This design was run with modified .lib files in place of the original ASAP7 PDK's. Gate delays, capacitances and power were changed (see the excerpt below), so these are not the results of the original ASAP7. The PDK's .lef, .gds and wire RC files are unchanged.

$ cat config.mk
export PLATFORM = asap7
export DESIGN_NAME = booth_mult_unit
export DESIGN_NICKNAME = d
export VERILOG_FILES = /design/src/rtl/booth_mult_unit.sv
export SDC_FILE = /design/constraint.sdc
export NUM_CORES = 1
export LEC_CHECK = 0
export BC_NLDM_LIB_FILES = /design/modified/asap7sc7p5t_AO_RVT_FF_nldm_211120.lib /design/modified/asap7sc7p5t_INVBUF_RVT_FF_nldm_220122.lib /design/modified/asap7sc7p5t_OA_RVT_FF_nldm_211120.lib /design/modified/asap7sc7p5t_SIMPLE_RVT_FF_nldm_211120.lib /design/modified/asap7sc7p5t_SEQ_RVT_FF_nldm_220123.lib
export BUFFER_PORTS_ARGS = -buffer_cell BUFx2_ASAP7_75t_R
export CAP_MARGIN = 40
export CELL_PAD_IN_SITES_DETAIL_PLACEMENT = 0
export CELL_PAD_IN_SITES_GLOBAL_PLACEMENT = 2
export CORE_MARGIN = 2
export CORE_UTILIZATION = 40
export CORNER = BC
export CTS_CLUSTER_DIAMETER = 30
export DETAILED_ROUTE_END_ITERATION = 16
export GPL_TIMING_DRIVEN = 1
export PLACE_DENSITY_LB_ADDON = 0.08
export SKIP_CTS_REPAIR_TIMING = 1
export SYNTH_ARGS = -nofsm -noshare
export SYNTH_HDL_FRONTEND = slang
export SYNTH_SLANG_ARGS = --single-unit
$ cat constraint.sdc
# times in ps, capacitances in fF
create_clock -name clock -period 1090 [get_ports clock]
set_clock_uncertainty 20 [all_clocks]
set_input_delay 54.5 -clock clock [delete_from_list [all_inputs] [get_ports clock]]
set_output_delay 54.5 -clock clock [all_outputs]
set_load 3 [all_outputs]
$ cat src/rtl/booth_mult_unit.sv
// booth_mult_unit
//   Sequential radix-2 Booth multiplier for 32-bit two's-complement operands.
//   Each clock in RUN performs one Booth step. A full operation takes
//   32 RUN edges, then one DONE cycle, then the unit returns to IDLE.
//
// Ports
//   clock        in   rising-edge clock for all state
//   reset_n      in   asynchronous active-low reset
//   data_A       in   [31:0] multiplicand, sampled on the accepting edge
//   data_B       in   [31:0] multiplier, sampled on the accepting edge
//   ctrl_MULT    in   start request, honoured only in IDLE
//   result       out  [31:0] low 32 bits of the signed 64-bit product
//   overflow     out  product does not fit in 32 signed bits
//   result_ready out  one-cycle pulse while in DONE
//   busy         out  high in RUN and DONE
module booth_mult_unit (
  input  logic        clock,
  input  logic        reset_n,
  input  logic [31:0] data_A,
  input  logic [31:0] data_B,
  input  logic        ctrl_MULT,
  output logic [31:0] result,
  output logic        overflow,
  output logic        result_ready,
  output logic        busy
);

  localparam int unsigned W  = 32;        // operand width
  localparam int unsigned AW = W + 1;     // upper accumulator width
  localparam int unsigned PW = 2 * W + 2; // product register: {upper, multiplier, booth bit}
  localparam int unsigned CW = 6;         // step counter width (0..32)

  localparam logic [1:0] ST_IDLE = 2'd0;
  localparam logic [1:0] ST_RUN  = 2'd1;
  localparam logic [1:0] ST_DONE = 2'd2;

  logic [1:0]    state_q,  state_d;
  logic [CW-1:0] cnt_q,    cnt_d;
  logic [PW-1:0] p_q,      p_d;
  logic [W-1:0]  m_q,      m_d;
  logic [W-1:0]  result_q, result_d;
  logic          ovf_q,    ovf_d;
  logic          ready_q,  ready_d;
  logic          busy_q,   busy_d;

  // Booth step datapath
  logic [AW-1:0]  upper;
  logic [AW-1:0]  m_ext;
  logic [AW-1:0]  addend;
  logic [AW-1:0]  sum;
  logic [AW-1:0]  upper_n;
  logic           add_en;
  logic           sub_en;
  logic [PW-1:0]  p_step;
  logic [2*W-1:0] product;

  // One Booth step: optional add/subtract of sign-extended M into the
  // 33-bit upper half, then arithmetic shift of the whole register.
  // The extra accumulator bit keeps M = 0x80000000 exact.
  always_comb begin
    upper   = p_q[PW-1:W+1];
    m_ext   = {m_q[W-1], m_q};
    add_en  = p_q[1] ^ p_q[0];
    sub_en  = p_q[1] & ~p_q[0];
    // Subtract is implemented as add of the inverted operand with carry-in.
    addend  = sub_en ? ~m_ext : m_ext;
    sum     = upper + addend + AW'(sub_en);
    upper_n = add_en ? sum : upper;
    p_step  = {upper_n[AW-1], upper_n, p_q[W:1]};
    // After the final shift, bits [64:1] hold the signed 64-bit product.
    product = p_step[2*W:1];
  end

  // State register and all registered outputs
  always_ff @(posedge clock or negedge reset_n) begin
    if (!reset_n) begin
      state_q  <= ST_IDLE;
      cnt_q    <= '0;
      p_q      <= '0;
      m_q      <= '0;
      result_q <= '0;
      ovf_q    <= 1'b0;
      ready_q  <= 1'b0;
      busy_q   <= 1'b0;
    end else begin
      state_q  <= state_d;
      cnt_q    <= cnt_d;
      p_q      <= p_d;
      m_q      <= m_d;
      result_q <= result_d;
      ovf_q    <= ovf_d;
      ready_q  <= ready_d;
      busy_q   <= busy_d;
    end
  end

  // Next-state and next-output logic
  always_comb begin
    state_d  = state_q;
    cnt_d    = cnt_q;
    p_d      = p_q;
    m_d      = m_q;
    result_d = result_q;
    ovf_d    = ovf_q;
    ready_d  = 1'b0;
    busy_d   = busy_q;

    case (state_q)
      ST_IDLE: begin
        busy_d = 1'b0;
        if (ctrl_MULT) begin
          state_d = ST_RUN;
          m_d     = data_A;
          p_d     = {{AW{1'b0}}, data_B, 1'b0};
          cnt_d   = '0;
          busy_d  = 1'b1;
        end
      end

      ST_RUN: begin
        p_d   = p_step;
        cnt_d = cnt_q + CW'(1);
        // This edge performs step 32: publish the result and enter DONE.
        if (cnt_q == CW'(W - 1)) begin
          state_d  = ST_DONE;
          result_d = product[W-1:0];
          ovf_d    = (product[2*W-1:W] != {W{product[W-1]}});
          ready_d  = 1'b1;
        end
      end

      ST_DONE: begin
        // Start requests here are dropped; the next start is taken in IDLE.
        state_d = ST_IDLE;
        busy_d  = 1'b0;
      end

      default: begin
        state_d = ST_IDLE;
        busy_d  = 1'b0;
      end
    endcase
  end

  assign result       = result_q;
  assign overflow     = ovf_q;
  assign result_ready = ready_q;
  assign busy         = busy_q;

endmodule

$ cat asap7_excerpts/config.mk
# Some lines of asap7/config.mk
# The design's config.mk overrides what is set with ?=.
export DONT_USE_CELLS          = *x1p*_ASAP7* *xp*_ASAP7*
export DONT_USE_CELLS          += SDF* ICG*
export PLACE_DENSITY ?= 0.60
export MIN_ROUTING_LAYER       ?= M2
export MIN_CLK_ROUTING_LAYER   ?= M4
export MAX_ROUTING_LAYER       ?= M7
$ cat asap7_excerpts/tech.lef
# Some lines of asap7/lef/asap7_tech_1x_201209.lef
LAYER M2
  TYPE ROUTING ;
  DIRECTION HORIZONTAL ;
  WIDTH 0.018 ;
  PITCH 0.045 0.036 ;
END M2
LAYER M3
  TYPE ROUTING ;
  DIRECTION VERTICAL ;
  PITCH 0.036 ;
  WIDTH 0.018 ;
END M3
LAYER M4
  TYPE ROUTING ;
  DIRECTION HORIZONTAL ;
  PITCH 0.048 ;
  WIDTH 0.024 ;
END M4
LAYER M5
  TYPE ROUTING ;
  DIRECTION VERTICAL ;
  PITCH 0.048 ;
  WIDTH 0.024 ;
END M5
LAYER M6
  TYPE ROUTING ;
  DIRECTION HORIZONTAL ;
  PITCH 0.064 ;
  WIDTH 0.032 ;
END M6
LAYER M7
  TYPE ROUTING ;
  DIRECTION VERTICAL ;
  PITCH 0.064 ;
  WIDTH 0.032 ;
  TYPE ROUTING ;
  DIRECTION VERTICAL ;
END M7
# Some lines of asap7/lef/asap7sc7p5t_28_R_1x_220121a.lef
SITE asap7sc7p5t
  CLASS CORE ;
  SIZE 0.054 BY 0.270 ;
END asap7sc7p5t
$ cat asap7_excerpts/setRC.tcl
# Some lines of asap7/setRC.tcl
# kohm/um and fF/um, for estimates until the routed wires are extracted.
set_layer_rc -layer M2 -resistance 4.62311E-02 -capacitance 1.84542E-01
set_layer_rc -layer M3 -resistance 3.63251E-02 -capacitance 1.53955E-01
set_layer_rc -layer M4 -resistance 2.03083E-02 -capacitance 1.89434E-01
set_layer_rc -layer M5 -resistance 1.93005E-02 -capacitance 1.71593E-01
set_layer_rc -layer M6 -resistance 1.18619E-02 -capacitance 1.76146E-01
set_layer_rc -layer M7 -resistance 1.25311E-02 -capacitance 1.47030E-01
set_wire_rc -signal -resistance 3.23151E-02 -capacitance 1.73323E-01
set_wire_rc -clock -resistance 5.13971E-02 -capacitance 1.44549E-01
$ cat asap7_excerpts/modified/cells.lib
/* modified .lib: these are not the original PDK's values */
/* Excerpt of the modified library that the flow read. Cells: for some kinds of gate, the type with
   the most instances after synthesis of run 1. It also covers part of the worst setup path after
   synthesis of run 1. Delay tables are given for some arcs of that path, cut to the rows and
   columns near its slews and loads. Of an arc's conditions, only those that set its delay on the
   path are kept. The other tables are samples, cut to their first index points. Units and nominal
   conditions, the same in each file, are given once. Everything else is left out. */
/* /design/modified/asap7sc7p5t_AO_RVT_FF_nldm_211120.lib (modified) */
library (asap7sc7p5t_AO_RVT_FF_nldm_211120) {
  delay_model : table_lookup;
  capacitive_load_unit (1,ff);
  leakage_power_unit : "1pW";
  time_unit : "1ps";
  voltage_unit : "1V";
  input_threshold_pct_fall : 50;
  input_threshold_pct_rise : 50;
  nom_voltage : 0.77;
  output_threshold_pct_fall : 50;
  output_threshold_pct_rise : 50;
  slew_lower_threshold_pct_fall : 10;
  slew_lower_threshold_pct_rise : 10;
  slew_upper_threshold_pct_fall : 90;
  slew_upper_threshold_pct_rise : 90;
  lu_table_template (delay_template_7x7_x1) {
    variable_1 : input_net_transition;
    variable_2 : total_output_net_capacitance;
  }
  cell (AO21x1_ASAP7_75t_R) {
    area : 0.08748;
    leakage_power () {
      value : 117.282;
    }
    pin (Y) {
      direction : output;
      function : "(A1 * A2) + (B)";
      max_capacitance : 46.08;
      timing () {
        related_pin : "A2";
        timing_sense : positive_unate;
        timing_type : combinational;
        cell_rise (delay_template_7x7_x1) {
          index_1 ("10, 20, 40");
          index_2 ("1.44, 2.88");
          values ( \
            "24.3813, 30.5692", \
            "27.7645, 33.996", \
            "31.8473, 38.1718" \
          );
        }
      }
    }
    pin (A1) {
      direction : input;
      capacitance : 0.551807;
      rise_capacitance : 0.551807;
      fall_capacitance : 0.544321;
    }
    pin (A2) {
      direction : input;
      capacitance : 0.564414;
      rise_capacitance : 0.564414;
      fall_capacitance : 0.564261;
    }
    pin (B) {
      direction : input;
      capacitance : 0.564672;
      rise_capacitance : 0.557868;
      fall_capacitance : 0.564672;
    }
  }
}
/* /design/modified/asap7sc7p5t_INVBUF_RVT_FF_nldm_220122.lib (modified) */
library (asap7sc7p5t_INVBUF_RVT_FF_nldm_211120) {
  lu_table_template (delay_template_7x7_x1) {
    variable_1 : input_net_transition;
    variable_2 : total_output_net_capacitance;
  }
  cell (BUFx2_ASAP7_75t_R) {
    area : 0.0729;
    leakage_power () {
      value : 90.4577;
    }
    pin (Y) {
      direction : output;
      function : "A";
      max_capacitance : 92.16;
    }
    pin (A) {
      direction : input;
      capacitance : 0.490486;
      rise_capacitance : 0.490486;
      fall_capacitance : 0.4902;
    }
  }
  cell (BUFx4f_ASAP7_75t_R) {
    area : 0.11664;
    pin (Y) {
      direction : output;
      function : "A";
      max_capacitance : 184.32;
      timing () {
        related_pin : "A";
        timing_sense : positive_unate;
        timing_type : combinational;
        cell_rise (delay_template_7x7_x1) {
          index_1 ("5, 10, 20");
          index_2 ("2.88, 5.76, 11.52, 23.04");
          values ( \
            "13.7002, 16.2896, 20.8234, 29.5039", \
            "15.4021, 17.9498, 22.5169, 31.1923", \
            "18.33, 20.8847, 25.4317, 34.0763" \
          );
        }
      }
    }
    pin (A) {
      direction : input;
      capacitance : 0.926457;
      rise_capacitance : 0.926457;
      fall_capacitance : 0.925982;
    }
  }
  cell (INVx1_ASAP7_75t_R) {
    area : 0.04374;
    leakage_power () {
      value : 46.6412;
    }
    pin (Y) {
      direction : output;
      function : "!A";
      max_capacitance : 46.08;
    }
    pin (A) {
      direction : input;
      capacitance : 0.64953;
      rise_capacitance : 0.649494;
      fall_capacitance : 0.64953;
    }
  }
  cell (INVx6_ASAP7_75t_R) {
    area : 0.11664;
    pin (Y) {
      direction : output;
      function : "!A";
      max_capacitance : 368.64;
      timing () {
        related_pin : "A";
        timing_sense : negative_unate;
        timing_type : combinational;
        cell_rise (delay_template_7x7_x1) {
          index_1 ("10, 20");
          index_2 ("5.76, 11.52");
          values ( \
            "8.3772, 11.509", \
            "10.9264, 15.067" \
          );
        }
      }
    }
    pin (A) {
      direction : input;
      capacitance : 3.6732;
      rise_capacitance : 3.6732;
      fall_capacitance : 3.67104;
    }
  }
}
/* /design/modified/asap7sc7p5t_OA_RVT_FF_nldm_211120.lib (modified) */
library (asap7sc7p5t_OA_RVT_FF_nldm_211120) {
  lu_table_template (delay_template_7x7_x1) {
    variable_1 : input_net_transition;
    variable_2 : total_output_net_capacitance;
  }
  cell (OA21x2_ASAP7_75t_R) {
    area : 0.10206;
    leakage_power () {
      value : 110.105;
    }
    pin (Y) {
      direction : output;
      function : "(A1 * B) + (A2 * B)";
      max_capacitance : 92.16;
    }
    pin (A1) {
      direction : input;
      capacitance : 0.531787;
      rise_capacitance : 0.524703;
      fall_capacitance : 0.531787;
    }
    pin (A2) {
      direction : input;
      capacitance : 0.557701;
      rise_capacitance : 0.557701;
      fall_capacitance : 0.557642;
    }
    pin (B) {
      direction : input;
      capacitance : 0.547236;
      rise_capacitance : 0.547236;
      fall_capacitance : 0.541157;
    }
  }
  cell (OA31x2_ASAP7_75t_R) {
    area : 0.2187;
    pin (Y) {
      direction : output;
      function : "(A1 * B1) + (A2 * B1) + (A3 * B1)";
      max_capacitance : 92.16;
      timing () {
        related_pin : "A3";
        timing_sense : positive_unate;
        timing_type : combinational;
        cell_fall (delay_template_7x7_x1) {
          index_1 ("10, 20");
          index_2 ("1.44, 2.88");
          values ( \
            "19.0856, 21.7859", \
            "22.0225, 24.7124" \
          );
        }
      }
    }
    pin (A1) {
      direction : input;
      capacitance : 0.840099;
      rise_capacitance : 0.824509;
      fall_capacitance : 0.840099;
    }
    pin (A2) {
      direction : input;
      capacitance : 0.843803;
      rise_capacitance : 0.830118;
      fall_capacitance : 0.843803;
    }
    pin (A3) {
      direction : input;
      capacitance : 0.996473;
      rise_capacitance : 0.996473;
      fall_capacitance : 0.995106;
    }
    pin (B1) {
      direction : input;
      capacitance : 0.478301;
      rise_capacitance : 0.478301;
      fall_capacitance : 0.47183;
    }
  }
}
/* /design/modified/asap7sc7p5t_SIMPLE_RVT_FF_nldm_211120.lib (modified) */
library (asap7sc7p5t_SIMPLE_RVT_FF_nldm_250407) {
  lu_table_template (delay_template_7x7) {
    variable_1 : input_net_transition;
    variable_2 : total_output_net_capacitance;
  }
  power_lut_template (power_template_7x7) {
    variable_1 : input_transition_time;
    variable_2 : total_output_net_capacitance;
  }
  cell (AND2x2_ASAP7_75t_R) {
    area : 0.08748;
    cell_leakage_power : 110.581;
    leakage_power () {
      value : 110.581;
    }
    pin (Y) {
      direction : output;
      function : "(A * B)";
      max_capacitance : 92.16;
    }
    pin (A) {
      direction : input;
      capacitance : 0.520285;
      rise_capacitance : 0.520285;
      fall_capacitance : 0.509897;
    }
    pin (B) {
      direction : input;
      capacitance : 0.53085;
      rise_capacitance : 0.530048;
      fall_capacitance : 0.53085;
    }
  }
  cell (AND4x1_ASAP7_75t_R) {
    area : 0.10206;
    pin (Y) {
      direction : output;
      function : "(A * B * C * D)";
      max_capacitance : 46.08;
      timing () {
        related_pin : "D";
        timing_sense : positive_unate;
        timing_type : combinational;
        cell_rise (delay_template_7x7) {
          index_1 ("5, 10, 20");
          index_2 ("0.72, 1.44");
          values ( \
            "41.3581, 46.9014", \
            "42.5042, 48.0422", \
            "44.5012, 50.0385" \
          );
        }
      }
    }
    pin (A) {
      direction : input;
      capacitance : 0.604983;
      rise_capacitance : 0.603877;
      fall_capacitance : 0.604983;
    }
    pin (B) {
      direction : input;
      capacitance : 0.56475;
      rise_capacitance : 0.56475;
      fall_capacitance : 0.555051;
    }
    pin (C) {
      direction : input;
      capacitance : 0.563142;
      rise_capacitance : 0.563142;
      fall_capacitance : 0.552581;
    }
    pin (D) {
      direction : input;
      capacitance : 0.579652;
      rise_capacitance : 0.579652;
      fall_capacitance : 0.56842;
    }
  }
  cell (FAx1_ASAP7_75t_R) {
    area : 0.20412;
    pin (CON) {
      direction : output;
      function : "(!A * !B) + (!A * !CI) + (!B * !CI)";
      max_capacitance : 46.08;
      timing () {
        related_pin : "B";
        timing_sense : negative_unate;
        timing_type : combinational;
        when : "(A * !CI)";
        cell_fall (delay_template_7x7) {
          index_1 ("10, 20, 40");
          index_2 ("1.44, 2.88, 5.76");
          values ( \
            "22.4456, 30.4298, 46.101", \
            "26.3918, 34.4474, 50.1872", \
            "33.2123, 42.4571, 58.4323" \
          );
        }
      }
    }
    pin (SN) {
      direction : output;
      function : "(A * B * !CI) + (A * !B * CI) + (!A * B * CI) + (!A * !B * !CI)";
      max_capacitance : 46.08;
    }
    pin (A) {
      direction : input;
      capacitance : 1.67549;
      rise_capacitance : 1.67549;
      fall_capacitance : 1.67395;
    }
    pin (B) {
      direction : input;
      capacitance : 1.83842;
      rise_capacitance : 1.83574;
      fall_capacitance : 1.83842;
    }
    pin (CI) {
      direction : input;
      capacitance : 1.35406;
      rise_capacitance : 1.35221;
      fall_capacitance : 1.35406;
    }
  }
  cell (MAJx2_ASAP7_75t_R) {
    area : 0.13122;
    cell_leakage_power : 139.002;
    leakage_power () {
      value : 139.002;
    }
    pin (Y) {
      direction : output;
      function : "(A * B) + (A * C) + (B * C)";
      max_capacitance : 92.16;
    }
    pin (A) {
      direction : input;
      capacitance : 0.541273;
      rise_capacitance : 0.541273;
      fall_capacitance : 0.541022;
    }
    pin (B) {
      direction : input;
      capacitance : 1.02557;
      rise_capacitance : 1.01651;
      fall_capacitance : 1.02557;
    }
    pin (C) {
      direction : input;
      capacitance : 0.883189;
      rise_capacitance : 0.881098;
      fall_capacitance : 0.883189;
    }
  }
  cell (NAND2x1_ASAP7_75t_R) {
    area : 0.08748;
    cell_leakage_power : 89.818;
    leakage_power () {
      value : 89.818;
    }
    pin (Y) {
      direction : output;
      function : "(!A) + (!B)";
      max_capacitance : 46.08;
      timing () {
        related_pin : "B";
        timing_sense : negative_unate;
        timing_type : combinational;
        cell_fall (delay_template_7x7) {
          index_1 ("20, 40");
          index_2 ("0.72, 1.44");
          values ( \
            "15.2787, 20.2161", \
            "18.2981, 24.9241" \
          );
        }
      }
      internal_power () {
        related_pin : "B";
        rise_power (power_template_7x7) {
          index_1 ("5, 10, 20");
          index_2 ("0.72, 1.44");
          values ( \
            "0.269352, 0.294488", \
            "0.245665, 0.267473", \
            "0.237291, 0.250337" \
          );
        }
      }
    }
    pin (A) {
      direction : input;
      capacitance : 1.1653;
      rise_capacitance : 1.1653;
      fall_capacitance : 1.12893;
    }
    pin (B) {
      direction : input;
      capacitance : 1.16699;
      rise_capacitance : 1.16526;
      fall_capacitance : 1.16699;
    }
  }
  cell (NOR2x1_ASAP7_75t_R) {
    area : 0.08748;
    cell_leakage_power : 63.7633;
    leakage_power () {
      value : 63.7633;
    }
    pin (Y) {
      direction : output;
      function : "(!A * !B)";
      max_capacitance : 46.08;
      timing () {
        related_pin : "A";
        timing_sense : negative_unate;
        timing_type : combinational;
        cell_rise (delay_template_7x7) {
          index_1 ("5, 10, 20");
          index_2 ("0.72, 1.44");
          values ( \
            "11.3263, 14.4797", \
            "13.3608, 16.6148", \
            "15.9818, 19.8615" \
          );
        }
      }
    }
    pin (A) {
      direction : input;
      capacitance : 0.893341;
      rise_capacitance : 0.863255;
      fall_capacitance : 0.893341;
    }
    pin (B) {
      direction : input;
      capacitance : 0.905436;
      rise_capacitance : 0.905436;
      fall_capacitance : 0.903829;
    }
  }
  cell (OR2x2_ASAP7_75t_R) {
    area : 0.08748;
    pin (Y) {
      direction : output;
      function : "(A) + (B)";
      max_capacitance : 92.16;
      timing () {
        related_pin : "B";
        timing_sense : positive_unate;
        timing_type : combinational;
        cell_fall (delay_template_7x7) {
          index_1 ("10, 20, 40");
          index_2 ("1.44, 2.88, 5.76");
          values ( \
            "22.1446, 25.2091, 30.3336", \
            "25.9311, 28.9785, 34.1148", \
            "31.6947, 34.8533, 40.0838" \
          );
        }
      }
    }
    pin (A) {
      direction : input;
      capacitance : 0.476519;
      rise_capacitance : 0.466054;
      fall_capacitance : 0.476519;
    }
    pin (B) {
      direction : input;
      capacitance : 0.474795;
      rise_capacitance : 0.474795;
      fall_capacitance : 0.474321;
    }
  }
  cell (OR3x1_ASAP7_75t_R) {
    area : 0.08748;
    cell_leakage_power : 72.8067;
    leakage_power () {
      value : 72.8067;
    }
    pin (Y) {
      direction : output;
      function : "(A) + (B) + (C)";
      max_capacitance : 46.08;
    }
    pin (A) {
      direction : input;
      capacitance : 0.542567;
      rise_capacitance : 0.542567;
      fall_capacitance : 0.541548;
    }
    pin (B) {
      direction : input;
      capacitance : 0.508945;
      rise_capacitance : 0.499212;
      fall_capacitance : 0.508945;
    }
    pin (C) {
      direction : input;
      capacitance : 0.536402;
      rise_capacitance : 0.525525;
      fall_capacitance : 0.536402;
    }
  }
  cell (TIEHIx1_ASAP7_75t_R) {
    area : 0.04374;
    cell_leakage_power : 1.18484;
    leakage_power () {
      value : 1.18484;
    }
    pin (H) {
      direction : output;
      function : "1";
    }
  }
  cell (XNOR2x2_ASAP7_75t_R) {
    area : 0.16038;
    cell_leakage_power : 129.667;
    leakage_power () {
      value : 129.667;
    }
    pin (Y) {
      direction : output;
      function : "(A * B) + (!A * !B)";
      max_capacitance : 92.16;
      timing () {
        related_pin : "A";
        timing_sense : non_unate;
        timing_type : combinational;
        cell_rise (delay_template_7x7) {
          index_1 ("5, 10");
          index_2 ("1.44, 2.88");
          values ( \
            "22.3941, 24.8429", \
            "23.642, 26.0966" \
          );
        }
      }
      internal_power () {
        related_pin : "B";
        rise_power (power_template_7x7) {
          index_1 ("5, 10, 20");
          index_2 ("1.44, 2.88");
          values ( \
            "2.07564, 2.1084", \
            "2.05581, 2.08661", \
            "2.04379, 2.0752" \
          );
        }
      }
    }
    pin (A) {
      direction : input;
      capacitance : 1.24458;
      rise_capacitance : 1.2372;
      fall_capacitance : 1.24458;
    }
    pin (B) {
      direction : input;
      capacitance : 1.16649;
      rise_capacitance : 1.16649;
      fall_capacitance : 1.05595;
    }
  }
}
/* /design/modified/asap7sc7p5t_SEQ_RVT_FF_nldm_220123.lib (modified) */
library (asap7sc7p5t_SEQ_RVT_FF_nldm_220123) {
  lu_table_template (delay_template_7x7) {
    variable_1 : input_net_transition;
    variable_2 : total_output_net_capacitance;
  }
  power_lut_template (passive_power_template_7x1) {
    variable_1 : input_transition_time;
  }
  cell (DFFASRHQNx1_ASAP7_75t_R) {
    area : 0.37908;
    leakage_power () {
      value : 236.432;
    }
    pin (QN) {
      direction : output;
      function : "IQN";
      max_capacitance : 46.08;
      timing () {
        related_pin : "CLK";
        timing_sense : non_unate;
        timing_type : rising_edge;
        cell_fall (delay_template_7x7) {
          index_1 ("5, 10, 20");
          index_2 ("0.72, 1.44, 2.88");
          values ( \
            "39.8094, 44.0804, 50.9647", \
            "41.4795, 45.7559, 52.641", \
            "44.5339, 48.8036, 55.698" \
          );
        }
      }
    }
    pin (CLK) {
      direction : input;
      capacitance : 0.447805;
      rise_capacitance : 0.447805;
      fall_capacitance : 0.447633;
      internal_power () {
        when : "(!D * !RESETN * !SETN * !QN)";
        rise_power (passive_power_template_7x1) {
          index_1 ("5, 10, 20");
          values ( \
            "0.47499, 0.468117, 0.46146" \
          );
        }
      }
    }
    pin (D) {
      direction : input;
      capacitance : 0.554852;
      rise_capacitance : 0.554852;
      fall_capacitance : 0.552255;
    }
    pin (RESETN) {
      direction : input;
      capacitance : 0.714589;
      rise_capacitance : 0.714589;
      fall_capacitance : 0.71227;
    }
    pin (SETN) {
      direction : input;
      capacitance : 1.03637;
      rise_capacitance : 1.03428;
      fall_capacitance : 1.03637;
    }
    ff (IQN,IQNN) {
      clear : "!SETN";
      clocked_on : "CLK";
      next_state : "!D";
      preset : "!RESETN";
    }
  }
}
The following results are with the modified .lib, not the original.
After elaboration in Yosys (flattened, before gate mapping) --
Index checks and enable logic that the tools add are counted.
Storage, ports and cells: register bits 141, input bits 67
Operators by class: mux-type cells 13, equal/unequal tests 5, $add $sub $neg 3, reduce and logical (&&, ||, !) cells 6, bitwise gates (word level) 4
Operator list (count):
- 66-bit one-hot mux with 2 select lines | 1
- 33-bit two-way mux | 2
- 66-bit two-way mux | 1
- 33-bit by 1-bit adder with 33-bit output | 1
- 33-bit adder | 1
- 33-bit NOT | 1
- 32-bit != test | 1
- 6-bit one-hot mux with 2 select lines | 1
- 2-bit AND reduction | 4
- 6-bit by 1-bit adder with 6-bit output, second input constant | 1
- 6-bit by 5-bit equality test with 1-bit output, second input constant | 1
- 6-bit two-way mux | 1
- 2-bit two-way mux | 2
- 2-bit != test, second input constant | 2
- 2-bit one-hot mux with 2 select lines | 1
- 1-bit two-way mux | 3
- 2-bit by 1-bit equality test with 1-bit output, second input constant | 1
- 2-bit zero test | 1
- 1-bit one-hot mux with 2 select lines | 1
- 2-bit nonzero test | 1
- 1-bit bitwise AND | 1
- 1-bit NOT | 1
- 1-bit XOR | 1

Longest topological paths before layout --
Gate-level depths: netlist of run 1.
depth after elaboration 7, depth in mapped cells 25, depth with buffers taken out 21

Worst setup path after synthesis of run 1 --
No wires, ideal clock.
path kind reg2reg, start point reg p_q[1], end point reg ovf_q (netlist: overflow), data arrival time 786.5 ps, cell stages (with the launch flop) 24, library setup time 6.1 ps, path slack 277.4 ps, cell sequence DFFASRHQNx1 > BUFx6f > INVx6 > AND2x2 > BUFx4f > AND3x1 > AO221x1 > AO21x1 > AO21x1 > AOI211x1 > AO21x1 > AND3x1 > OR2x2 > MAJx2 > NAND2x1 > FAx1 > NAND2x1 > OAI21x1 > AND4x1 > AND4x1 > AND4x1 > NAND2x1 > AO222x2 > OA31x2
Between the ends: cells in the longest elaborated chain, start to end 6
RTL lines:
- start: declaration | RTL line 39 | logic [PW-1:0] p_q, p_d;
- start signal: assignment | RTL line 88 | p_q <= p_d;
- 1-bit bitwise AND | RTL line 64 | sub_en = p_q[1] & ~p_q[0];
- 33-bit two-way mux | RTL line 66 | addend = sub_en ? ~m_ext : m_ext;
- 33-bit adder | RTL line 67 | sum = upper + addend + AW'(sub_en);
- 33-bit by 1-bit adder with 33-bit output | RTL line 67
- 33-bit two-way mux * | RTL line 68 | upper_n = add_en ? sum : upper;
- 32-bit != test * | RTL line 127 | ovf_d = (product[2*W-1:W] != {W{product[W-1]}});
- end signal: assignment | RTL line 91 | ovf_q <= ovf_d;
- end: declaration | RTL line 42 | logic ovf_q, ovf_d;
Mark *: on every way between the ends. The rest lies on a longest branch, timed or not. A chain may end at the register's enable or synchronous reset.

Worst setup path after layout of run 1 --
Ends and elaborated chain as after synthesis.

Use of the excerpt's cells after synthesis of run 1 --
Cells by type:
- DFFASRHQNx1 | count 140, area 53.071 sq um
- NAND2x1 | count 117, area 10.235 sq um
- BUFx2 | count 109, area 7.946 sq um
- AO21x1 | count 108, area 9.448 sq um
- INVx1 | count 96, area 4.199 sq um
- NOR2x1 | count 86, area 7.523 sq um
- OA21x2 | count 77, area 7.859 sq um
- XNOR2x2 | count 75, area 12.028 sq um
- AND2x2 | count 43, area 3.762 sq um
- OR3x1 | count 38, area 3.324 sq um
- AND4x1 | count 26, area 2.654 sq um
- OR2x2 | count 23, area 2.012 sq um
- BUFx4f | count 5, area 0.583 sq um
- OA31x2 | count 3, area 0.656 sq um
- MAJx2 | count 3, area 0.394 sq um
- FAx1 | count 2, area 0.408 sq um
- INVx6 | count 1, area 0.117 sq um
- TIEHIx1 | count 1, area 0.044 sq um
- types not in the excerpt (29) | count 382, area 48.945 sq um
- all cells | count 1335, area 175.208 sq um

Worst setup path after synthesis of run 1, arc by arc --
No wires, ideal clock.
Launch: path kind reg2reg, launch clock arrival 0.0 ps
Arcs:
- DFFASRHQNx1 | timing arc CLK->QN, edge in and out rise->fall, input slew 0.0 ps, fanout 1, output load 1.13 fF, cell delay 40.6 ps
- BUFx6f | timing arc A->Y, edge in and out fall->fall, input slew 18.6 ps, fanout 10, output load 8.21 fF, cell delay 20.9 ps
- INVx6 | timing arc A->Y, edge in and out fall->rise, input slew 11.8 ps, fanout 5, output load 6.07 fF, cell delay 9.0 ps
- AND2x2 | timing arc A->Y, edge in and out rise->rise, input slew 10.8 ps, fanout 2, output load 1.39 fF, cell delay 30.1 ps
- BUFx4f | timing arc A->Y, edge in and out rise->rise, input slew 16.0 ps, fanout 10, output load 8.95 fF, cell delay 22.2 ps
- AND3x1 | timing arc C->Y, edge in and out rise->rise, input slew 18.4 ps, fanout 1, output load 0.48 fF, cell delay 34.4 ps
- AO221x1 | timing arc B2->Y, edge in and out rise->rise, input slew 15.9 ps, fanout 4, output load 3.20 fF, cell delay 40.5 ps
- AO21x1 | timing arc A2->Y, edge in and out rise->rise, input slew 36.1 ps, fanout 3, output load 2.30 fF, cell delay 34.8 ps
- AO21x1 | timing arc A1->Y, edge in and out rise->rise, input slew 26.3 ps, fanout 5, output load 4.21 fF, cell delay 38.4 ps
- AOI211x1 | timing arc A2->Y, edge in and out rise->fall, input slew 42.4 ps, fanout 3, output load 2.29 fF, cell delay 43.7 ps
- AO21x1 | timing arc A2->Y, edge in and out fall->fall, input slew 55.1 ps, fanout 3, output load 2.74 fF, cell delay 44.0 ps
- AND3x1 | timing arc B->Y, edge in and out fall->fall, input slew 26.7 ps, fanout 2, output load 1.04 fF, cell delay 33.2 ps
- OR2x2 | timing arc B->Y, edge in and out fall->fall, input slew 15.4 ps, fanout 1, output load 0.88 fF, cell delay 23.0 ps
- MAJx2 | timing arc C->Y, edge in and out fall->fall, input slew 9.0 ps, fanout 1, output load 1.17 fF, cell delay 27.1 ps
- NAND2x1 | timing arc B->Y, edge in and out fall->rise, input slew 11.7 ps, fanout 1, output load 1.84 fF, cell delay 23.4 ps
- FAx1 | timing arc B->CON, edge in and out rise->fall, input slew 35.5 ps, fanout 3, output load 2.20 fF, cell delay 36.4 ps
- FAx1 | timing arc CON->SN, edge in and out fall->rise, input slew 46.6 ps, fanout 2, output load 1.71 fF, cell delay 31.8 ps
- NAND2x1 | timing arc A->Y, edge in and out rise->fall, input slew 59.1 ps, fanout 2, output load 1.39 fF, cell delay 24.5 ps
- OAI21x1 | timing arc A2->Y, edge in and out fall->rise, input slew 31.6 ps, fanout 1, output load 0.58 fF, cell delay 12.5 ps
- AND4x1 | timing arc D->Y, edge in and out rise->rise, input slew 18.8 ps, fanout 1, output load 0.58 fF, cell delay 43.2 ps
- AND4x1 | timing arc D->Y, edge in and out rise->rise, input slew 18.8 ps, fanout 1, output load 0.58 fF, cell delay 43.2 ps
- AND4x1 | timing arc D->Y, edge in and out rise->rise, input slew 18.5 ps, fanout 1, output load 1.17 fF, cell delay 47.6 ps
- NAND2x1 | timing arc B->Y, edge in and out rise->fall, input slew 25.2 ps, fanout 1, output load 0.54 fF, cell delay 14.7 ps
- AO222x2 | timing arc C2->Y, edge in and out fall->fall, input slew 19.0 ps, fanout 1, output load 1.00 fF, cell delay 48.2 ps
- OA31x2 | timing arc A3->Y, edge in and out fall->fall, input slew 15.4 ps, fanout 1, output load 0.55 fF, cell delay 19.0 ps
At the end point: data arrival time 786.5 ps, data required time 1063.9 ps, path slack 277.4 ps

The following results are with the modified .lib, not the original.
==> results.toml, run 1 <==
[setup_path]
path_cells = "INVx6, AND2x2, BUFx3, XNOR2x2, AO22x1, AO21x1, AO21x1, AOI211x1, AO21x1, AND3x1, OR2x2, MAJx2, NAND2x1, FAx1, NAND2x1, OAI21x1, AND4x1, AND4x1, AND4x1, NAND2x1, AO222x2, OA31x2"
crit_slowest_cell = "AND2x2"
cp_slowest_stage_delay_ps = 115
timing.rr.end = "overflow"
cp-end-kind = "flop"
rrSetupSlack_ps = 112
worstPathArrival_ps = 1025
r2r-start = "p_q[1]"
crit_type = "flop to flop"
startpoint_type = "flop"
reg2reg_depth = 22
worstPathRequired_ps = 1137
critPathMaxFanout = 50

[sta]
hold_ws_ps = 5.80
setup_violations = 0
relSlewSlack_pct = 29.2
setup_tns_ps = 0
fin_crit_sh_pct = 89.7
setup_slack_ps = 112
max_freq_mhz = 1020
slew_viol_final = 0
final.min_clock_period_ps = 978
rsz0062_at_grt = "false"
worst_pin_slew_ps = 227
hold_violations = 0

[finish]
layout-drive-gt1-share_pct = 35.8
syn_to_final_growth_pct = 13.1
fin_cells = 1745
nNetsFinal = 1649
n_antenna_cell = 0

[worst_hold_path]
hold_class = "input port to flop"
min_from = "data_B[13]"
hold-path-cell-count = 4
hold_end = "p_q[14]"

[synthesis]
ys_seq_elements = 140
yosys.area.top_type = "DFFASRHQNx1"
post_synth_main_area_contributors = "DFFASRHQNx1, XNOR2x2, NAND2x1"
synthesis.area_um2 = 175
yosysWarnings = 1
synth_top_cell_area_share_pct = 30.3
ys_seq_area_share_pct = 30.3
syn_inst = 1335
synth.distinct_cells = 47
synth_area_per_cell_um2 = 0.131

[place]
io_buffers = 101
pre_cts_slack_ps = 154
dp_cells = 1621
gp_congestion = 0.580
dp_hpwl_mm = 3.13

[detailed_routing]
num_vias = 13400
first_pass_iters = 4
dr_wl_m4_um = 283
avgViaCountPerCell = 7.69
drtIter0Drc = 366
routedWlPerCell_um = 2.48
drcViolationCount = 0
wl_m2_mm = 1.82
dr_wl_m3_mm = 2.13
drtAntennaViolNets = 0
totalWireLength_mm = 4.33

[die]
rows = 76
io_pins = 102
die_area_um2 = 621
core_um2 = 428
start_util_pct = 41.0
die_x_um = 24.9
die_y_um = 24.9

[clock_network]
ctsLongestPathBuffers = 2
htree_levels = 4
cts_buffers = 17
path_clk_slew_ps = 13
clock_latency_ps = 72
cts_sinks = 140
cts_root_buf = "BUFx4"
cts_tree = "built"

[global_route]
grt_max_degree = 114
grt_pass1_wl_mm = 6.48
grt_use_total_pct = 8.28
overflow = 0
first_global_vias = 11300

[run]
drv_cap = 0

[outcome]
status = "complete, no violations"
## kinds of logic after synthesis
group	synth area share (%)
XOR/XNOR	9.15
flip-flops	30.3
buffers and inverters	8.04
other	0.0250
adder cells (fa/ha/maj)	0.458
AO/OA/AOI/OAI	29.3
AND/OR/NAND/NOR	22.7
## Yosys cell counts, drive strengths merged
cell         n
OR3         38
NOR3         8
OAI21       28
BUF        122
AO221       23
XOR2        25
AND3        43
OAI22       39
AND5         8
OA221        2
OR2         23
AOI221       2
AO222        2
NOR2        86
INV         97
OA211       58
AOI22        2
AO31         1
OA222        5
AOI211       7
OA21        77
MAJ          3
OR5          7
AO22        13
AOI21       50
AO21       108
XNOR2       75
AO211        5
TIEHI        1
AND2        43
DFFASRHQN  140
NAND2      118
FA           2
NAND3        5
OA31         3
OR4         25
AO32        15
AND4        26
## final cells by class
type | instances | area, um^2
inverters | 97 | 4.33
fillers | 2318 | 229
well taps | 152 | 4.43
clock buffers | 23 | 5.26
repair buffers | 209 | 16.1
clock inverters | 9 | 0.744
multi-input cells | 975 | 108
tie cells | 140 | 6.12
flip-flops and latches | 140 | 53.1
## routing by layer
metal,GRT usage [%],part of all wire (%),vias up
M1,-,-,5059
M2,20.1,42,7679
M3,16.4,49,605
M4,1.92,6.5,77
M5,2.04,2.3,0
M6,0,0,0
M7,0,0,-
## registers in the layout, summed over array words and instances (netlist names)
signal,flops
result,32
busy,1
cnt_q,6
result_ready,1
state_q,2
overflow,1
p_q,65
m_q,32
## how the worst max path moves through the flow
stage	slack (ps)	start	cells past startpoint	to
floorplan	277	p_q[1]	23	overflow
global placement	163	p_q[1]	22	overflow
detailed placement	154	p_q[1]	22	overflow
CTS	151	p_q[1]	22	overflow
global route	86	p_q[1]	22	overflow
finish	112	p_q[1]	22	overflow
## layout by cell type (no fill, tap or decap), types with 4 or more instances in the layout
master and instances:
AND2x2 43, AND3x1 41, AND4x1 26, AND5x1 8, AO211x2 5, AO21x1 108
AO221x1 22, AO22x1 13, AO32x1 15, AOI211x1 7, AOI21x1 50, BUFx10 16
BUFx2 193, BUFx24 4, BUFx3 14, DFFASRHQNx1 140, INVx1 95, INVx2 4
NAND2x1 116, NAND3x1 5, NOR2x1 86, NOR3x1 8, OA211x2 58, OA21x2 77
OA222x2 5, OAI21x1 28, OAI22x1 39, OR2x2 23, OR3x1 38, OR4x1 25
OR5x1 7, TIEHIx1 140, XNOR2x2 75, XOR2x2 25
## stage by stage
stage | cell area [um^2] | util, %
final | 198 | 46.3
after global routing | 198 | 46.3
after CTS | 191 | 44.7
after detailed placement | 185 | 43.3
after global placement | 185 | 43.2
after floorplan | 181 | -
## worst max-delay path, delay by kind of cell, from the launching register on
family	cells	cell delay [ps]
AOI/OAI and AO/OA	8	276
adders and majority gates	2	99
buffers and inverters	2	71
xor gates and xnor gates	1	30
DFF	1	58
and+or+nand+nor	9	379
Power of run 1 is not shown: default switching activity piles up to over one toggle a cycle in this logic, so the estimate is an artifact.
==> run 2: changes to the inputs <==
==> constraint.sdc (replaced) <==
# times in ps, capacitances in fF
create_clock -name clock -period 1090 [get_ports clock]
set_clock_uncertainty 20 [all_clocks]
set_input_delay 218 -clock clock [delete_from_list [all_inputs] [get_ports clock]]
set_output_delay 218 -clock clock [all_outputs]
set_load 3 [all_outputs]
The following results are with the modified .lib, not the original.
==> run 2 against run 1 <==
  * Register-to-register slack gained 37 ps
  * Final cell count shrank 5.3%
  * Flip-flop and latch count is the same
  * Non-clock buffer count decreased by 92
  * Critical path depth did not move
  * Via count shrank 3.8%
  * Routed wire length decreased by 1.2%
  * Worst hold slack better by 18 ps
  * Clock-buffer cell count rose by 2
  * Sequential share of layout area is 1.0 points higher
  * Utilization fell by 1.7 points
  * Largest cell class unchanged
==> results.toml, run 2 (same netlist as run 1, synthesis figures left out) <==
[die]
core_um2 = 428
start_util_pct = 41.0
io_pins = 102
rows = 76
die_x_um = 24.9
die_area_um2 = 621
die_y_um = 24.9

[sta]
setup_tns_ps = 0
hold_violations = 0
setup_violations = 0
worst_pin_slew_ps = 296
fin_crit_sh_pct = 86.4
rsz0062_at_grt = "false"
hold_ws_ps = 23.5
final.min_clock_period_ps = 941
relSlewSlack_pct = 7.34
max_freq_mhz = 1060
slew_viol_final = 0

[clock_network]
cts_root_buf = "BUFx4"
ctsLongestPathBuffers = 2
path_clk_slew_ps = 12
cts_tree = "built"
cts_buffers = 17
htree_levels = 4
cts_sinks = 140
clock_latency_ps = 72

[detailed_routing]
first_pass_iters = 4
drtIter0Drc = 363
totalWireLength_mm = 4.28
num_vias = 12900
routedWlPerCell_um = 2.59
drtAntennaViolNets = 0
drcViolationCount = 0
avgViaCountPerCell = 7.81

[place]
io_buffers = 101
gp_congestion = 0.562
dp_hpwl_mm = 3.08
place_area_um2 = 185

[setup_path]
cp_slowest_stage_delay_ps = 72
timing.rr.end = "overflow"
crit_type = "flop to flop"
rrSetupSlack_ps = 149
startpoint_type = "flop"
worstPathRequired_ps = 1135
worstPathArrival_ps = 986
crit_slowest_cell = "FAx1"
path_cells = "BUFx3, NAND2x2, BUFx3, AND4x1, AO221x1, AO21x1, AO21x1, AOI211x1, AO21x1, AND3x1, OR2x2, MAJx2, NAND2x1, FAx1, NAND2x1, OAI21x1, AND4x1, AND4x1, AND4x1, NAND2x1, AO222x2, OA31x2"
cp-end-kind = "flop"
critPathMaxFanout = 50
r2r-start = "p_q[0]"
reg2reg_depth = 22
cp_common_cell = "AND4x1"

[finish]
n_antenna_cell = 0
postLayoutCellArea_um2 = 191
multi_input_comb_area_um2 = 108
largest_reg_flops = 65
top_register = "p_q"
final_cell_mix = "DFFASRHQNx1, TIEHIx1, NAND2x1"
nNetsFinal = 1557
area.sequential_um2 = 53.1
nFillCells = 2225
layout-drive-gt1-share_pct = 31.8
syn_to_final_growth_pct = 9.06

[run]
drv_cap = 0

[global_route]
grt_max_degree = 114
grt_use_total_pct = 8.24
overflow = 0
first_global_vias = 11200
grt_pass1_wl_mm = 6.46

[worst_hold_path]
hold-path-cell-count = 1
hold_end = "cnt_q[3]"
hold_class = "flop to flop"
min_from = "state_q[0]"

[outcome]
status = "complete, no violations"
run 2: cell count changes in the layout (fill, tap and decap cells not counted), sizes merged:
cell and delta:
BUF -90, INV -2
run 2: critical path: cells and delay by family, from the launching register on:
family | cells | cell delay, ps
simple gates | 10 | 358
buf+inv | 2 | 88
flops | 1 | 45
fa+ha+maj | 2 | 100
compound gates | 8 | 296
run 2: worst max path at each step:
stage	startpoint	to	slack [ps]
final	p_q[0]	overflow	149
after global routing	p_q[0]	overflow	118
after CTS	p_q[1]	overflow	155
after detailed placement	p_q[1]	overflow	158
after global placement	p_q[1]	overflow	161
after floorplan	p_q[1]	overflow	277
run 2: routing by layer:
metal	up-vias	global-route usage, %	share of wire (%)	wire, um
M4	78	2.43	6.5	277
M2	7375	19.6	42	1800
M5	0	1.61	1.9	83
M6	0	0	0	0
M7	-	0	0	0
M3	581	16.5	49	2120
M1	4875	-	-	-
run 2: layout make-up:
type                       count  area share (%)
inverter                      97            2.27
clock buffer                  25            2.52
tap                          152            2.32
clock inverter                 7           0.282
timing repair buffer         117            5.02
sequential                   140            27.8
tie                          140            3.20
multi-input combinational    975            56.6
run 2: metrics by stage:
step	worst slack, ps	util [%]	instances
after floorplan	277	-	1474
after global placement	161	43.2	1618
after detailed placement	158	43.3	1620
after CTS	155	44.6	1652
after global routing	118	44.7	1653
final	149	44.7	1653
Power of run 2 is left out for the same reason.
==> run 3: changes to the inputs <==
Settings changed: CORE_ASPECT_RATIO from default to 0.6, SETUP_SLACK_MARGIN from default to 10.0.
Clock period 1090 ps to 1225 ps, I/O delays scaled along.
The following results are with the modified .lib, not the original.
==> run 3 against run 2 <==
  * Utilization is 0.36 points higher
  * Die area grew 0.89%
  * Register-to-register slack gained 89 ps
  * Cell area grew 1.2%
  * Fmax down 4.6%
  * Via count rose by 3.0%
  * Worst setup slack improved by 89 ps
  * Sequential share of layout area shrank 0.32 points
  * Worst hold slack improved by 5.8 ps
==> results.toml, run 3 (same netlist as run 1, synthesis figures left out) <==
[clock_network]
ctsLongestPathBuffers = 2
path_clk_slew_ps = 13
cts_buffers = 17
htree_levels = 4
cts_tree = "built"
cts_root_buf = "BUFx8"
cts_sinks = 140
clock_latency_ps = 66

[sta]
rsz0062_at_grt = "false"
hold_violations = 0
fin_crit_sh_pct = 80.6
relSlewSlack_pct = 26.1
setup_tns_ps = 0
slew_viol_final = 0
worst_pin_slew_ps = 236
final.min_clock_period_ps = 987
max_freq_mhz = 1010
setup_violations = 0

[detailed_routing]
dr_wl_m4_um = 355
drtIter0Drc = 413
num_vias = 13300
first_pass_iters = 4
wl_m2_mm = 2.07
drtAntennaViolNets = 0
totalWireLength_mm = 4.45
drcViolationCount = 0
routedWlPerCell_um = 2.70
avgViaCountPerCell = 8.07
dr_wl_m3_mm = 1.90

[worst_hold_path]
hold_class = "flop to flop"
min_from = "p_q[58]"
hold_end = "p_q[58]"
hold-path-cell-count = 1

[setup_path]
path_cells = "AND2x2, AND3x1, AO221x1, AO21x1, AO21x1, AOI211x1, AO21x1, AND3x1, OR2x2, MAJx2, NAND2x1, FAx1, NAND2x1, OAI21x1, AND4x1, AND4x1, AND4x1, NAND2x1, AO222x2, OA31x2"
worstPathRequired_ps = 1262
cp_slowest_stage_delay_ps = 118
crit_slowest_cell = "AND2x2"
reg2reg_depth = 20
startpoint_type = "flop"
critPathBufInv = 0
timing.rr.end = "overflow"
critPathMaxFanout = 24
r2r-start = "p_q[0]"
cp-end-kind = "flop"
crit_type = "flop to flop"
path_delay_family = "simple AND/OR/NAND/NOR gates"
rrSetupSlack_ps = 238
worstPathArrival_ps = 1024

[global_route]
overflow = 0
grt_pass1_wl_mm = 6.68
grt_max_degree = 58
grt-busiest-layer = "M2"
m4_usage_pct = 2.42
first_global_vias = 11500
grt_use_total_pct = 8.38
grt_util_m2_pct = 22.6
use_m3_pct = 14.4

[finish]
multi_input_comb_area_um2 = 108
n_antenna_cell = 0
final_cell_mix = "DFFASRHQNx1, TIEHIx1, NAND2x1"
layout-drive-gt1-share_pct = 31.8
nNetsFinal = 1555
nFillCells = 2299
top_register = "p_q"
largest_reg_flops = 65
area.sequential_um2 = 53.1
syn_to_final_growth_pct = 10.3

[die]
core_um2 = 429
die_area_um2 = 627
io_pins = 102
die_y_um = 20.2
die_x_um = 31.0
rows = 59
start_util_pct = 40.8

[run]
drv_cap = 0

[place]
dp_hpwl_mm = 3.28
io_buffers = 101
gp_congestion = 0.582

[outcome]
status = "complete, no violations"
run 3: cell type report:
class                   count  share of cell area, %
clock buffers              19                   3.03
clock inverters            13                   1.23
inverters                  97                   2.24
multi-input cells         975                   56.0
flip-flops and latches    140                   27.5
well taps                 148                   2.23
tie cells                 140                   3.17
repair buffers            115                   4.69
run 3: layer usage:
| layer | vias to the layer above | share of wire, % |
|---|---|---|
| M7 | - | 0 |
| M6 | 0 | 0 |
| M5 | 0 | 2.9 |
| M4 | 114 | 8.0 |
| M3 | 694 | 43 |
| M2 | 7614 | 47 |
| M1 | 4871 | - |
run 3: worst max path at each step:
stage	start	end	slack (ps)	cells after the start
floorplan	p_q[1]	overflow	412	23
global placement	p_q[0]	overflow	262	20
detailed placement	p_q[0]	overflow	252	20
CTS	p_q[0]	overflow	248	20
global route	p_q[0]	overflow	208	20
finish	p_q[0]	overflow	238	20
run 3: stage by stage:
step / hold slack, ps / area (um^2) / cells / util (%) / worst slack (ps)
floorplan: 23.8 / 181 / 1474 / - / 412
global route: 30.8 / 193 / 1647 / 45.0 / 208
global placement: 28.1 / 184 / 1613 / 43.0 / 262
CTS: 28.9 / 193 / 1647 / 45.0 / 248
detailed placement: 28.0 / 185 / 1615 / 43.1 / 252
finish: 29.3 / 193 / 1647 / 45.0 / 238
Power of run 3 is left out for the same reason.
